--- src/rtl/ps2_paddle_ctrl.sv ---
// ps2_paddle_ctrl: decodes PS/2 make/break/extended scan codes into held-key
// state for two players and moves both paddles on a fixed-rate tick.
// Player A: W (1D) up, S (1B) down. Player B: E0 75 up, E0 72 down.
// Optional: define PADDLE_ACCEL_EN to double the step after 8 consecutive
// same-direction movement ticks.
module ps2_paddle_ctrl #(
    parameter int TICK_DIV = 833333,
    parameter int STEP     = 4,
    parameter int Y_MAX    = 440,
    parameter int INIT_Y   = 200,
    parameter int TIMEOUT  = 5000000
) (
    input  logic       clock,
    input  logic       reset,
    input  logic [7:0] code_in,
    input  logic       code_valid,
    output logic [9:0] pos_a,
    output logic [9:0] pos_b,
    output logic [3:0] held,
    output logic       tick,
    output logic       busy
);

    localparam logic [1:0] IDLE    = 2'd0;
    localparam logic [1:0] EXT     = 2'd1;
    localparam logic [1:0] BRK     = 2'd2;
    localparam logic [1:0] EXT_BRK = 2'd3;

    localparam int DW = (TICK_DIV > 1) ? $clog2(TICK_DIV) : 1;
    localparam int TW = $clog2(TIMEOUT + 1);
    localparam logic [DW-1:0] DIV_LAST = DW'(TICK_DIV - 1);
    localparam logic [TW-1:0] TO_LAST  = TW'(TIMEOUT - 1);
    localparam logic [10:0]   STEP_W   = 11'(STEP);
    localparam logic [10:0]   YMAX_W   = 11'(Y_MAX);

    logic [1:0]      state;
    logic [TW-1:0]   to_cnt;
    logic [DW-1:0]   div_cnt;
    logic [1:0][9:0] pos;
    logic [1:0][10:0] step;

    assign pos_a = pos[0];
    assign pos_b = pos[1];
    assign busy  = (state != IDLE);

    // One movement with clamping; 11-bit intermediates keep the sum from wrapping.
    function automatic logic [9:0] move(input logic [9:0] p, input logic up,
                                        input logic dn, input logic [10:0] st);
        logic [10:0] w;
        w = {1'b0, p};
        if (up && !dn)
            move = (w >= st) ? 10'(w - st) : 10'd0;
        else if (dn && !up)
            move = (w + st <= YMAX_W) ? 10'(w + st) : 10'(YMAX_W);
        else
            move = p;
    endfunction

    // Scan-code decoder with prefix timeout; AA (self-test) wipes all keys.
    always_ff @(posedge clock) begin
        if (reset) begin
            state  <= IDLE;
            held   <= 4'b0;
            to_cnt <= '0;
        end else if (code_valid) begin
            to_cnt <= '0;
            if (code_in == 8'hAA) begin
                held  <= 4'b0;
                state <= IDLE;
            end else begin
                case (state)
                    IDLE: begin
                        if (code_in == 8'hE0)      state <= EXT;
                        else if (code_in == 8'hF0) state <= BRK;
                        else if (code_in == 8'h1D) held[0] <= 1'b1;
                        else if (code_in == 8'h1B) held[1] <= 1'b1;
                    end
                    EXT: begin
                        if (code_in == 8'hF0)      state <= EXT_BRK;
                        else if (code_in == 8'hE0) state <= EXT;
                        else begin
                            state <= IDLE;
                            if (code_in == 8'h75) held[2] <= 1'b1;
                            if (code_in == 8'h72) held[3] <= 1'b1;
                        end
                    end
                    BRK: begin
                        state <= IDLE;
                        if (code_in == 8'h1D) held[0] <= 1'b0;
                        if (code_in == 8'h1B) held[1] <= 1'b0;
                    end
                    default: begin
                        state <= IDLE;
                        if (code_in == 8'h75) held[2] <= 1'b0;
                        if (code_in == 8'h72) held[3] <= 1'b0;
                    end
                endcase
            end
        end else if (state == IDLE) begin
            to_cnt <= '0;
        end else if (to_cnt == TO_LAST) begin
            state  <= IDLE;
            to_cnt <= '0;
        end else begin
            to_cnt <= to_cnt + 1'b1;
        end
    end

    // Frame divider; tick is registered so it lands the cycle after the wrap value.
    always_ff @(posedge clock) begin
        if (reset) begin
            div_cnt <= '0;
            tick    <= 1'b0;
        end else begin
            tick    <= (div_cnt == DIV_LAST);
            div_cnt <= (div_cnt == DIV_LAST) ? '0 : div_cnt + 1'b1;
        end
    end

`ifdef PADDLE_ACCEL_EN
    logic [1:0][3:0] run;
    logic [1:0]      dir;   // last moving direction, 1 = down

    // Per-player step doubles once the run counter has saturated.
    always_comb begin
        for (int p = 0; p < 2; p++)
            step[p] = (run[p] == 4'd8) ? 11'(STEP_W << 1) : STEP_W;
    end

    // Run counters: count consecutive same-direction moving ticks, saturate at 8.
    always_ff @(posedge clock) begin
        if (reset) begin
            run <= '0;
            dir <= '0;
        end else if (tick) begin
            for (int p = 0; p < 2; p++) begin
                if ((held[2*p] ^ held[2*p+1]) && (run[p] == 4'd0 || dir[p] == held[2*p+1])) begin
                    run[p] <= (run[p] == 4'd8) ? 4'd8 : run[p] + 4'd1;
                    dir[p] <= held[2*p+1];
                end else begin
                    run[p] <= 4'd0;
                end
            end
        end
    end
`else
    assign step = {2{STEP_W}};
`endif

    // Paddle positions move on tick using the held state from before this edge.
    always_ff @(posedge clock) begin
        if (reset) begin
            pos <= {2{10'(INIT_Y)}};
        end else if (tick) begin
            for (int p = 0; p < 2; p++)
                pos[p] <= move(pos[p], held[2*p], held[2*p+1], step[p]);
        end
    end

endmodule

--- config.mk ---
export PLATFORM = ihp-sg13g2
export DESIGN_NAME = ps2_paddle_ctrl
export DESIGN_NICKNAME = d
export VERILOG_FILES = /design/src/rtl/ps2_paddle_ctrl.sv
export SDC_FILE = /design/constraint.sdc
export NUM_CORES = 1
export LEC_CHECK = 0
export BUFFER_PORTS_ARGS = -buffer_cell sg13g2_buf_1
export CORE_MARGIN = 30
export CORE_UTILIZATION = 54
export DETAILED_ROUTE_END_ITERATION = 6
export PLACE_DENSITY = 0.77
export SETUP_SLACK_MARGIN = 0.05
export SYNTH_ARGS = -nofsm -noshare
export SYNTH_HDL_FRONTEND = slang
export SYNTH_SLANG_ARGS = --single-unit
export TNS_END_PERCENT = 5
--- constraint.sdc ---
create_clock -name clock -period 1.16 [get_ports clock]
set_input_delay 0.232 -clock clock [delete_from_list [all_inputs] [get_ports clock]]
set_output_delay 0.232 -clock clock [all_outputs]
set_load 0.01 [all_outputs]
# Word level (Yosys, flattened, before mapping)
# Cells that the tools add are included.
dict set report word_totals {
  in_bits 11
  word_cells 102
  reg_bits 70
}
dict set report op_classes {
  n_reduce_logical 26
  n_addsub 6
  n_eq_ne 23
  muxes 33
  magnitude_cmp 4
}
# op n
set ops {}
lappend ops {{two-way mux 10 bit} 8}
lappend ops {{inequality test 3 bit, second input constant} 9}
lappend ops {{equality test 8 bit, second input constant} 3}
lappend ops {{adder 23 x 1 -> 23 bit, second input constant} 1}
lappend ops {{equality test 23 bit, second input constant} 1}
lappend ops {{adder 10 x 3 -> 11 bit, second input constant} 2}
lappend ops {{<= comparator 11 x 9 -> 1 bit, second input constant} 2}
lappend ops {{two-way mux 2 bit} 11}
lappend ops {{adder 20 x 1 -> 20 bit, second input constant} 1}
lappend ops {{equality test 20 bit, second input constant} 1}
lappend ops {{>= comparator 10 x 3 -> 1 bit, second input constant} 2}
lappend ops {{subtractor 10 x 3 -> 10 bit, second input constant} 2}
lappend ops {{equality test 8 x 5 -> 1 bit, second input constant} 2}
lappend ops {{equality test 8 x 7 -> 1 bit, second input constant} 2}
lappend ops {{one-hot mux 2 bit (2 select lines)} 3}
lappend ops {{nonzero test 2 bit} 6}
lappend ops {{two-way mux 1 bit} 10}
lappend ops {{AND reduction 5 bit} 2}
lappend ops {{AND reduction 7 bit} 1}
lappend ops {{AND reduction 6 bit} 1}
lappend ops {{logical AND 1 bit} 4}
lappend ops {{zero test 1 bit} 4}
lappend ops {{two-way mux 4 bit} 1}
lappend ops {{inequality test 4 bit, second input constant} 1}
lappend ops {{10 further kinds} 12}

# Depth between registers and ports, before layout
# Gate-level depths: netlist of run 1.
dict set report depth {
  word_depth 7
  ltp_mapped 8
  ltp_nobuf 5
}

# Worst setup path after synthesis of run 1
# Ideal clock, no wire load.
dict set report synth_path {
  path_kind {register to register}
  startpoint {reg to_cnt[0]}
  endpoint {reg to_cnt[19]}
  setup_slack_ps -39
  setup_time_ps 120
  t_arrival_ps 1079
  stages_incl_launch_ff 7
  t_required_ps 1040
  synth_period_minus_slack_ps 1199
  cell_sequence {dfrbpq_1 > nand4_1 > buf_8 > nor4_2 > nand4_1 > xor2_1 > nor2_2}
}
dict set report synth_between {
  elab_chain_len 2
  word_cells_on_any_way 3
}
# item line
set synth_lines {}
lappend synth_lines {{start: declaration} 37} ;# logic [TW-1:0] to_cnt;
lappend synth_lines {{start signal: assignment} 105} ;# to_cnt <= to_cnt + 1'b1;
lappend synth_lines {{parallel branches: the longest is 2 deep, another holds adder 23 x 1 -> 23 bit} --}
# Parallel ways; which one is timed is not known.
# A chain may end at the register's enable or synchronous reset.

# Worst setup path in the final report of run 1
dict set report layout_path {
  startpoint {reg to_cnt[1]}
  endpoint {reg to_cnt[7]}
}
# The elaborated chain is that of the path after synthesis.

==> results of run 1 <==
metrics by stage:
| step | TNS [ns] | hold slack (ns) | area, sq um | utilization, % |
|---|---|---|---|---|
| floorplan | 0 | 0.283 | 7770 | - |
| global placement | 0 | 0.315 | 8160 | 62.2 |
| detailed placement | -0.0354 | 0.318 | 8160 | 62.2 |
| CTS | -0.0251 | 0.126 | 8710 | 66.4 |
| global route | -2.58 | 0.145 | 8930 | 68.1 |
| finish | -0.882 | 0.132 | 8930 | 68.1 |
cell type report:
type / count / area, sq um / share of cell area, %
clock buffers: 17 / 392 / 4.39
multi-input cells: 362 / 3690 / 41.4
inverters: 11 / 59.9 / 0.670
clock inverters: 14 / 76.2 / 0.853
tie cells: 70 / 508 / 5.69
repair buffers: 109 / 949 / 10.6
flip-flops and latches: 66 / 3250 / 36.4
where the power goes:
| part | internal [mW] | switching [mW] |
|---|---|---|
| Clock | 1.08 | 0.687 |
| Sequential | 3.06 | 0.00297 |
| Combinational | 0.0332 | 0.0796 |
| Total | 4.17 | 0.769 |
placed cells by master, fill, tap and decap left out:
cell	n
or2_1	3
nor3_1	8
nor2b_2	1
nand4_1	22
dfrbpq_1	56
or3_1	3
buf_8	22
nor2_1	61
xor2_1	26
tielo	4
buf_1	82
inv_1	25
nor2b_1	14
a21o_1	6
mux2_1	3
o21ai_1	29
nor4_1	9
tiehi	66
and4_1	4
nand2_1	35
nor3_2	5
and3_1	2
and2_1	9
or4_1	1
nand2b_1	25
and4_2	2
nor4_2	6
dfrbpq_2	10
buf_2	17
xnor2_1	17
a221oi_1	5
nand3b_1	2
a22oi_1	4
buf_4	5
nor2_2	7
nand2_2	2
a21oi_2	2
nand3_1	26
a21oi_1	23
cells in the mapped netlist (all sizes together):
cell,instances,area share [%]
a21o,6,1.0
a21oi,25,3.1
a221oi,5,1.0
a22oi,4,0.60
and2,9,1.1
and3,2,0.35
and4,6,1.2
buf,45,5.3
dfrbpq,66,44
inv,11,0.82
mux2,3,0.75
nand2,37,3.7
nand2b,25,3.1
nand3,26,3.2
nand3b,2,0.35
nand4,22,3.3
nor2,68,6.9
nor2b,15,1.9
nor3,13,1.8
nor4,15,2.4
o21ai,29,3.6
or2,3,0.37
or3,3,0.52
or4,1,0.20
tiehi,1,0.10
tielo,1,0.10
xnor2,17,3.4
xor2,26,5.2
what timing repair did:
action	CTS	global route
resized for setup	13	42
pin swaps	7	20
setup buffers	2	4
setup endpoints to repair	36	69
flip-flops by register name, summed over array words and instances (netlist names):
signal	count
div_cnt	20
held	4
pos_a	8
pos_b	8
state	2
tick	1
to_cnt	23
per-layer routing:
metal | wire, microns | track usage (%)
Metal4 | 557 | 0.0575
Metal5 | 0 | 0
Metal3 | 5560 | 8.62
Metal2 | 7670 | 16.1
cell families after synthesis:
group	Yosys count	share of synthesized area, %
AND/OR/NAND/NOR	247	30.5
multiplexers	3	0.748
other	2	0.199
XOR/XNOR	43	8.58
buffers and inverters	56	6.16
AO/OA/AOI/OAI	69	9.37
flip-flops	66	44.4
worst paths after layout:
kind / to / slack [ns] / cells after the start
worst max register to register: to_cnt[7] / -0.05 / 9
worst min-delay path: state[0] / 0.13 / 2
worst max-delay path: to_cnt[7] / -0.05 / 9
worst min register to register: div_cnt[15] / 0.32 / 2
==> metrics.cfg, run 1 <==
[final_layout]
final_cells = 649
nets = 648
fillers = 662
diodes = 0
area_growth_pct = 22.7
layout-drive-gt1-share_pct = 12.2

[synth]
synthCells = 486
syn_area_per_cell_sq_um = 15.0
yosysUniqueCellTypes = 34
syn_area_sq_um = 7280
yosys_warnings = 1
ys_ff_latch = 66
yosysSeqAreaShare_pct = 44.4

[die]
ios = 37
dieArea_sq_um = 31000
die_h_microns = 176
initial_utilization_pct = 55.5
fp.coreArea_sq_um = 13100
num_rows = 30
tapCellCount = 0
die_x_microns = 176

[power]
p_leak_nw = 300
vdd_drop_max_v = 0.00944
p_per_area_nw_per_um2 = 553
p_total_mw = 4.94

[sta]
drv_fanout = 1
worst_pin_slew_ns = 0.328
hold_viol_final = 0
max_slew_margin_pct = 86.9
fin_crit_ns = 1.21
rsz0062_at_grt = true
drv_slew = 0
period_share_pct = 105
skew_ns = 0.00485
setup_viol = 24
layout_setup_ws_ns = -0.0533
clock.fmax_mhz = 824

[global_routing]
grt_max_degree = 17
grt_pass1_wl_mm = 21.6
grt_pass1_vias = 3629
antenna_found_initial = 0
gr-total-overflow = 0
grt_usage_pct = 5.98

[placement]
place_congestion = 0.500
preCtsSetupSlack_ns = -0.0324
dp.cells = 612
hpwl_mm = 10.4
io_buffers = 32

[route]
vias = 3716
drc = 0
first_iter_violations = 255
totalWireLength_mm = 13.8
dr.pass1.iters = 4
drt-vias-per-instance = 5.73
wl_per_cell_microns = 21.2
ant_nets = 0

[clocking]
clock_latency_ns = 0.33
clkSlewWorstSetupHoldPaths_ns = 0.03
cts_hold_buffers = 0
cts_root_buf = buf_4
clockBufferDepth = 2
cts_tree = done
h-tree-depth = 4
cts_buffers = 17
cts_sinks = 66

[critical_path]
cpMaxStageDelayCell = dfrbpq_2
crit_chain = nand4_1, buf_4, buf_8, nor3_2, nand4_1, buf_2, nand2_2, buf_2, nor2_1
worst-path-buf-inv = 4
cp-start-kind = flop
rr_startpoint = to_cnt[1]
crit_fanout = 5
path_class = flop to flop
path_delay_family = simple AND/OR/NAND/NOR gates
startpoint = to_cnt[1]
arrival_ns = 1.43
endpoint_kind = flop
cp.required_ns = 1.38
slowest_delay_ns = 0.18

[outcome]
violations = fanout limit, setup timing
status = finished with violations

[worst_hold_path]
worstHoldStart = reset
hp-class = input port to flop

[job]
max_cap_viol_count = 0

No activity file was read; power rests on OpenSTA's default activity.
==> run 2: changes to the inputs <==
==> constraint.sdc (replaced) <==
create_clock -name clock -period 1.16 [get_ports clock]
set_input_delay 0.116 -clock clock [delete_from_list [all_inputs] [get_ports clock]]
set_output_delay 0.116 -clock clock [all_outputs]
set_load 0.01 [all_outputs]
==> run 2 against run 1 <==
Net effect: the run still ends with fanout limit, setup timing unresolved; register-to-register slack improved by 0.03 ns; non-clock buffer count stayed put; sequential share of layout area is 0.14 points lower; critical path type unchanged; largest cell class unchanged; highest routed layer unchanged.
==> metrics.cfg, run 2 (synthesis gave the netlist of run 1 again) <==
[clocking]
cts_buffers = 17
cts_root_buf = buf_4
h-tree-depth = 4
cts_tree = done
clock_latency_ns = 0.34
clkSlewWorstSetupHoldPaths_ns = 0.03
clockBufferDepth = 2
cts_sinks = 66

[die]
dieArea_sq_um = 31000
fp.coreArea_sq_um = 13100
ios = 37
num_rows = 30
die_h_microns = 176
die_x_microns = 176
initial_utilization_pct = 55.5
tapCellCount = 0

[critical_path]
r2r-end = to_cnt[20]
cp-start-kind = flop
startpoint = to_cnt[6]
arrival_ns = 1.39
path_class = flop to flop
ff2ff_path_depth = 6
endpoint_kind = flop
crit_fanout = 4
cp.required_ns = 1.37
rr_startpoint = to_cnt[6]
r2r_setup_slack_ns = -0.02

[sta]
fin_crit_ns = 1.18
skew_ns = 0.00354
hold_viol_final = 0
max_slew_margin_pct = 88.2
clock.fmax_mhz = 847
period_share_pct = 102
layout_setup_ws_ns = -0.0201
worst_pin_slew_ns = 0.296
rsz0062_at_grt = true
drv_slew = 0
drv_fanout = 1
setup_viol = 3

[route]
dr.pass1.iters = 4
vias = 3795
wl_per_cell_microns = 21.7
totalWireLength_mm = 14.1
first_iter_violations = 227
ant_nets = 0
drt-vias-per-instance = 5.84
drc = 0

[placement]
io_buffers = 32
place_area_sq_um = 8070
hpwl_mm = 10.3
place_congestion = 0.504

[final_layout]
nets = 648
stdcell_area_sq_um = 8980
area_growth_pct = 23.3
final_cell_mix = 89 x buf_1, 66 x tiehi, 56 x nor2_1
layout-drive-gt1-share_pct = 12.9
largest_register_ffs = 23
utilization_pct = 68.4
reg.largest.list = to_cnt x23, div_cnt x20
regMostFlops = to_cnt
diodes = 0
layout_commonest_cell = buf_1

[worst_hold_path]
holdPathEnd = pos_a[2]
hp-class = input port to flop
whs_path_depth = 2
worstHoldStart = reset

[global_routing]
grt_max_degree = 17
antenna_found_initial = 0
grt_pass1_wl_mm = 22.4
grt_usage_pct = 6.23
gr-total-overflow = 0
grt_pass1_vias = 3676

[outcome]
status = finished with violations
violations = fanout limit, setup timing

[power]
p_per_area_nw_per_um2 = 551
p_leak_nw = 307
vdd_drop_max_v = 0.00849

[job]
max_cap_viol_count = 0

run 2: cell count changes in the layout (fill, tap and decap cells not counted), sizes merged:
cell         delta
dlygate4sd3     +1
run 2: how the worst max path moves through the flow:
| stage | to | slack (ns) | cells after the start |
|---|---|---|---|
| after detailed placement | div_cnt[14] | -0.04 | 5 |
| after CTS | to_cnt[20] | -0.004 | 7 |
| final | to_cnt[20] | -0.02 | 6 |
| after floorplan | to_cnt[20] | 0.02 | 5 |
| after global routing | to_cnt[22] | -0.11 | 6 |
| after global placement | to_cnt[17] | 0.03 | 7 |
run 2: what timing repair did:
action,CTS,global route
pin swaps,17,23
hold buffers,1,0
gates resized for setup,26,33
endpoints found under the hold margin,1,0
setup buffers,6,9
endpoints found under the setup margin,31,63
run 2: area by class of cell:
class	count	area, sq um
multi-input cells	362	3740
clock inverters	14	76.2
repair buffers	109	934
inverters	11	59.9
flip-flops and latches	66	3260
fillers	629	4140
clock buffers	18	399
tie cells	70	508
run 2: worst max-delay path, cell delays in order (launching register included):
cell,delay [ns]
dfrbpq_2,0.19
nand4_1,0.18
nor4_2,0.24
buf_1,0.13
nand4_1,0.13
xor2_1,0.14
nor2_2,0.05
run 2: through the flow:
step                hold slack [ns]  setup slack, ns  total power [mW]  setup TNS [ns]  instances
floorplan                     0.232           0.0205              3.16               0        554
global placement              0.314           0.0304              3.19               0        602
detailed placement            0.321          -0.0395              3.19         -0.0628        602
CTS                          0.0383         -0.00387              4.97        -0.00387        641
global route                 0.0354           -0.107              5.10           -1.17        650
finish                       0.0482          -0.0201              4.95         -0.0371        650
run 2: power breakdown:
part,switching (mW),internal (mW)
registers,0.00393,3.06
logic,0.0800,0.0363
clock network,0.682,1.08
total,0.766,4.18
run 2: per-layer routing:
layer   GRT usage (%)  routed length, microns
Metal2           17.0                    7610
Metal3           8.59                    5700
Metal4          0.287                     775
Metal5              0                       0
==> run 3: changes to the inputs <==
Settings changed: ABC_AREA from default to 1.
==> run 3 against run 2 <==
Net effect: the run still ends with fanout limit, setup timing unresolved; power down 0.27%; count of clock-buffer cells in the layout fell by 1; clock skew grew 0.0015 ns; via count increased by 6.5%; die area shrank 4.4%; first-iteration DRC count shrank 27%; fmax decreased by 31%; critical path depth up 8; sequential share of layout area down 2.3 points; sequential power about the same; final cell count rose by 21%; highest routed layer is now Metal5.
==> metrics.cfg, run 3 <==
[clocking]
h-tree-depth = 4
clockBufferDepth = 2
cts_sinks = 66
cts_tree = done
cts_buffers = 17
clock_latency_ns = 0.33
clkSlewWorstSetupHoldPaths_ns = 0.03
cts_root_buf = buf_4

[critical_path]
endpoint_kind = flop
path_class = flop to flop
crit_chain = nand2_2, nor2b_2, nand2_2, nor2b_2, nand2_2, nor4_2, buf_2, nand3_1, nor3_2, nand3_1, nor2_2, nand4_1, xnor2_1, nor2_1
arrival_ns = 1.91
slowest_delay_ns = 0.19
crit_cells = 14
cp.required_ns = 1.37
path_delay_family = simple AND/OR/NAND/NOR gates
ff2ff_path_depth = 14
cpMaxStageDelayCell = dfrbpq_2
cpMostUsedCell = nand2_2
worst-path-buf-inv = 1
crit_fanout = 3
r2r_setup_slack_ns = -0.55
cp-start-kind = flop

[global_routing]
gr-total-overflow = 0
antenna_found_initial = 0
grt_usage_pct = 6.37
grt_pass1_vias = 3851
grt_pass1_wl_mm = 21.9
grt_max_degree = 17

[sta]
fin_tns_setup_ns = -9.77
worst_pin_slew_ns = 0.213
clock.fmax_mhz = 586
fin_crit_ns = 1.71
layout_setup_ws_ns = -0.546
rsz0062_at_grt = true
skew_ns = 0.00499
drv_slew = 0
drv_fanout = 1
max_slew_margin_pct = 91.5
period_share_pct = 147
hold_viol_final = 0
setup_viol = 38

[synth]
synth-xor-area-share_pct = 2.78
yosysMostFrequentCell = nor2_1
yosys.area.top_type = dfrbpq_1
synth_compound_area_share_pct = 9.75
syn_area_per_cell_sq_um = 13.7
synthMuxAreaShare_pct = 0
synth_commonest_cells = 90 x nor2_1, 80 x inv_1, 66 x dfrbpq_1
yosys_warnings = 1
yosysUniqueCellTypes = 26
syn_area_sq_um = 6790
synth_ff_type = dfrbpq_1
synth_comb_area_leader = simple AND/OR/NAND/NOR gates
synthCells = 497
ys_ff_latch = 66
synth-simple-area-share_pct = 31.7
yosysSeqAreaShare_pct = 47.6
yosysTopAreaCellShare_pct = 47.6
yosys-top-cells-area = dfrbpq_1 48%, nor2_1 9.6%, nor3_1 6.5%

[route]
drc = 0
first_iter_violations = 166
totalWireLength_mm = 14.2
wl_per_cell_microns = 18.2
vias = 4041
ant_nets = 0
drt-vias-per-instance = 5.15
dr.pass1.iters = 4

[final_layout]
fillers = 518
multi_input_area_sq_um = 3290
regMostFlops = to_cnt
final_cell_mix = 175 x buf_1, 72 x inv_1, 68 x nor2_1
register_area_sq_um = 3250
reg.largest.list = to_cnt x23, div_cnt x20
final_cells = 784
layout-drive-gt1-share_pct = 18.1
layout_commonest_cell = buf_1
area_growth_pct = 40.8
diodes = 0
nets = 783
largest_register_ffs = 23

[die]
die_x_microns = 172
num_rows = 29
tapCellCount = 0
fp.coreArea_sq_um = 12300
die_h_microns = 172
dieArea_sq_um = 29600
ios = 37
initial_utilization_pct = 55.4

[placement]
dp.cells = 736
hpwl_mm = 10.4
place_congestion = 0.518
io_buffers = 32

[worst_hold_path]
hp-class = input port to flop
whs_path_depth = 2

[outcome]
status = finished with violations
violations = fanout limit, setup timing

[power]
p_leak_nw = 224
p_total_mw = 4.93
p_per_area_nw_per_um2 = 516
vdd_drop_max_v = 0.0151

[job]
max_cap_viol_count = 0

[run 3: power breakdown]
| group | total [mW] | switching, mW | internal (mW) |
|---|---|---|---|
| clock | 1.76 | 0.687 | 1.07 |
| combinational | 0.110 | 0.0767 | 0.0332 |
| sequential | 3.06 | 0.00332 | 3.06 |
| total | 4.93 | 0.767 | 4.17 |
[run 3: routing by layer]
layer | global-route usage, % | wire [microns] | share of wire (%)
Metal5 | 0 | 15 | 0.11
Metal4 | 0.0924 | 670 | 4.7
Metal3 | 9.46 | 5720 | 40
Metal2 | 16.8 | 7840 | 55
[run 3: worst paths after layout]
kind,start,to
worst max register to register,div_cnt[1],div_cnt[19]
worst min-delay path,reset,state[0]
worst min register to register,div_cnt[11],div_cnt[11]
worst max-delay path,div_cnt[1],div_cnt[19]
[run 3: metrics by stage]
| step | hold slack (ns) | worst slack, ns | utilization [%] | cell area [sq um] |
|---|---|---|---|---|
| 2_1_floorplan | 0.223 | -0.501 | - | 7300 |
| 3_3_place_gp | 0.296 | -0.355 | 70.1 | 8600 |
| 3_5_place_dp | 0.300 | -0.483 | 70.1 | 8600 |
| 4_1_cts | 0.00800 | -0.468 | 76.0 | 9320 |
| 5_1_grt | 0.0198 | -0.702 | 78.0 | 9560 |
| 6_report | 0.0357 | -0.546 | 78.0 | 9560 |
[run 3: cell families after synthesis]
kind of cell,count (synthesis)
AO/OA/AOI/OAI,69
AND/OR/NAND/NOR,253
XOR/XNOR,13
buffers and inverters,94
other,2
flip-flops,66
[run 3: layout make-up]
cell class,instances,area share [%]
flip-flops and latches,66,33.9
clock buffers,17,4.10
tie cells,70,5.31
multi-input cells,335,34.4
inverters,80,4.97
clock inverters,14,0.797
repair buffers,202,16.5
[run 3: worst register-to-register path: cells and delay by family, from the launching register on]
kind / cells / stage delay (ns)
XOR/XNOR: 1 / 0.12
buffers and inverters: 1 / 0.14
flip-flops: 1 / 0.19
AND/OR/NAND/NOR: 12 / 1.14
[run 3: timing repair]
action | 4_1_cts | 5_1_grt
cloned | 0 | 0
hold endpoints to repair | 0 | 1
resized for setup | 31 | 72
pin swaps | 14 | 13
setup buffers | 16 | 0
hold buffers | 0 | 1
endpoints found under the setup margin | 58 | 59
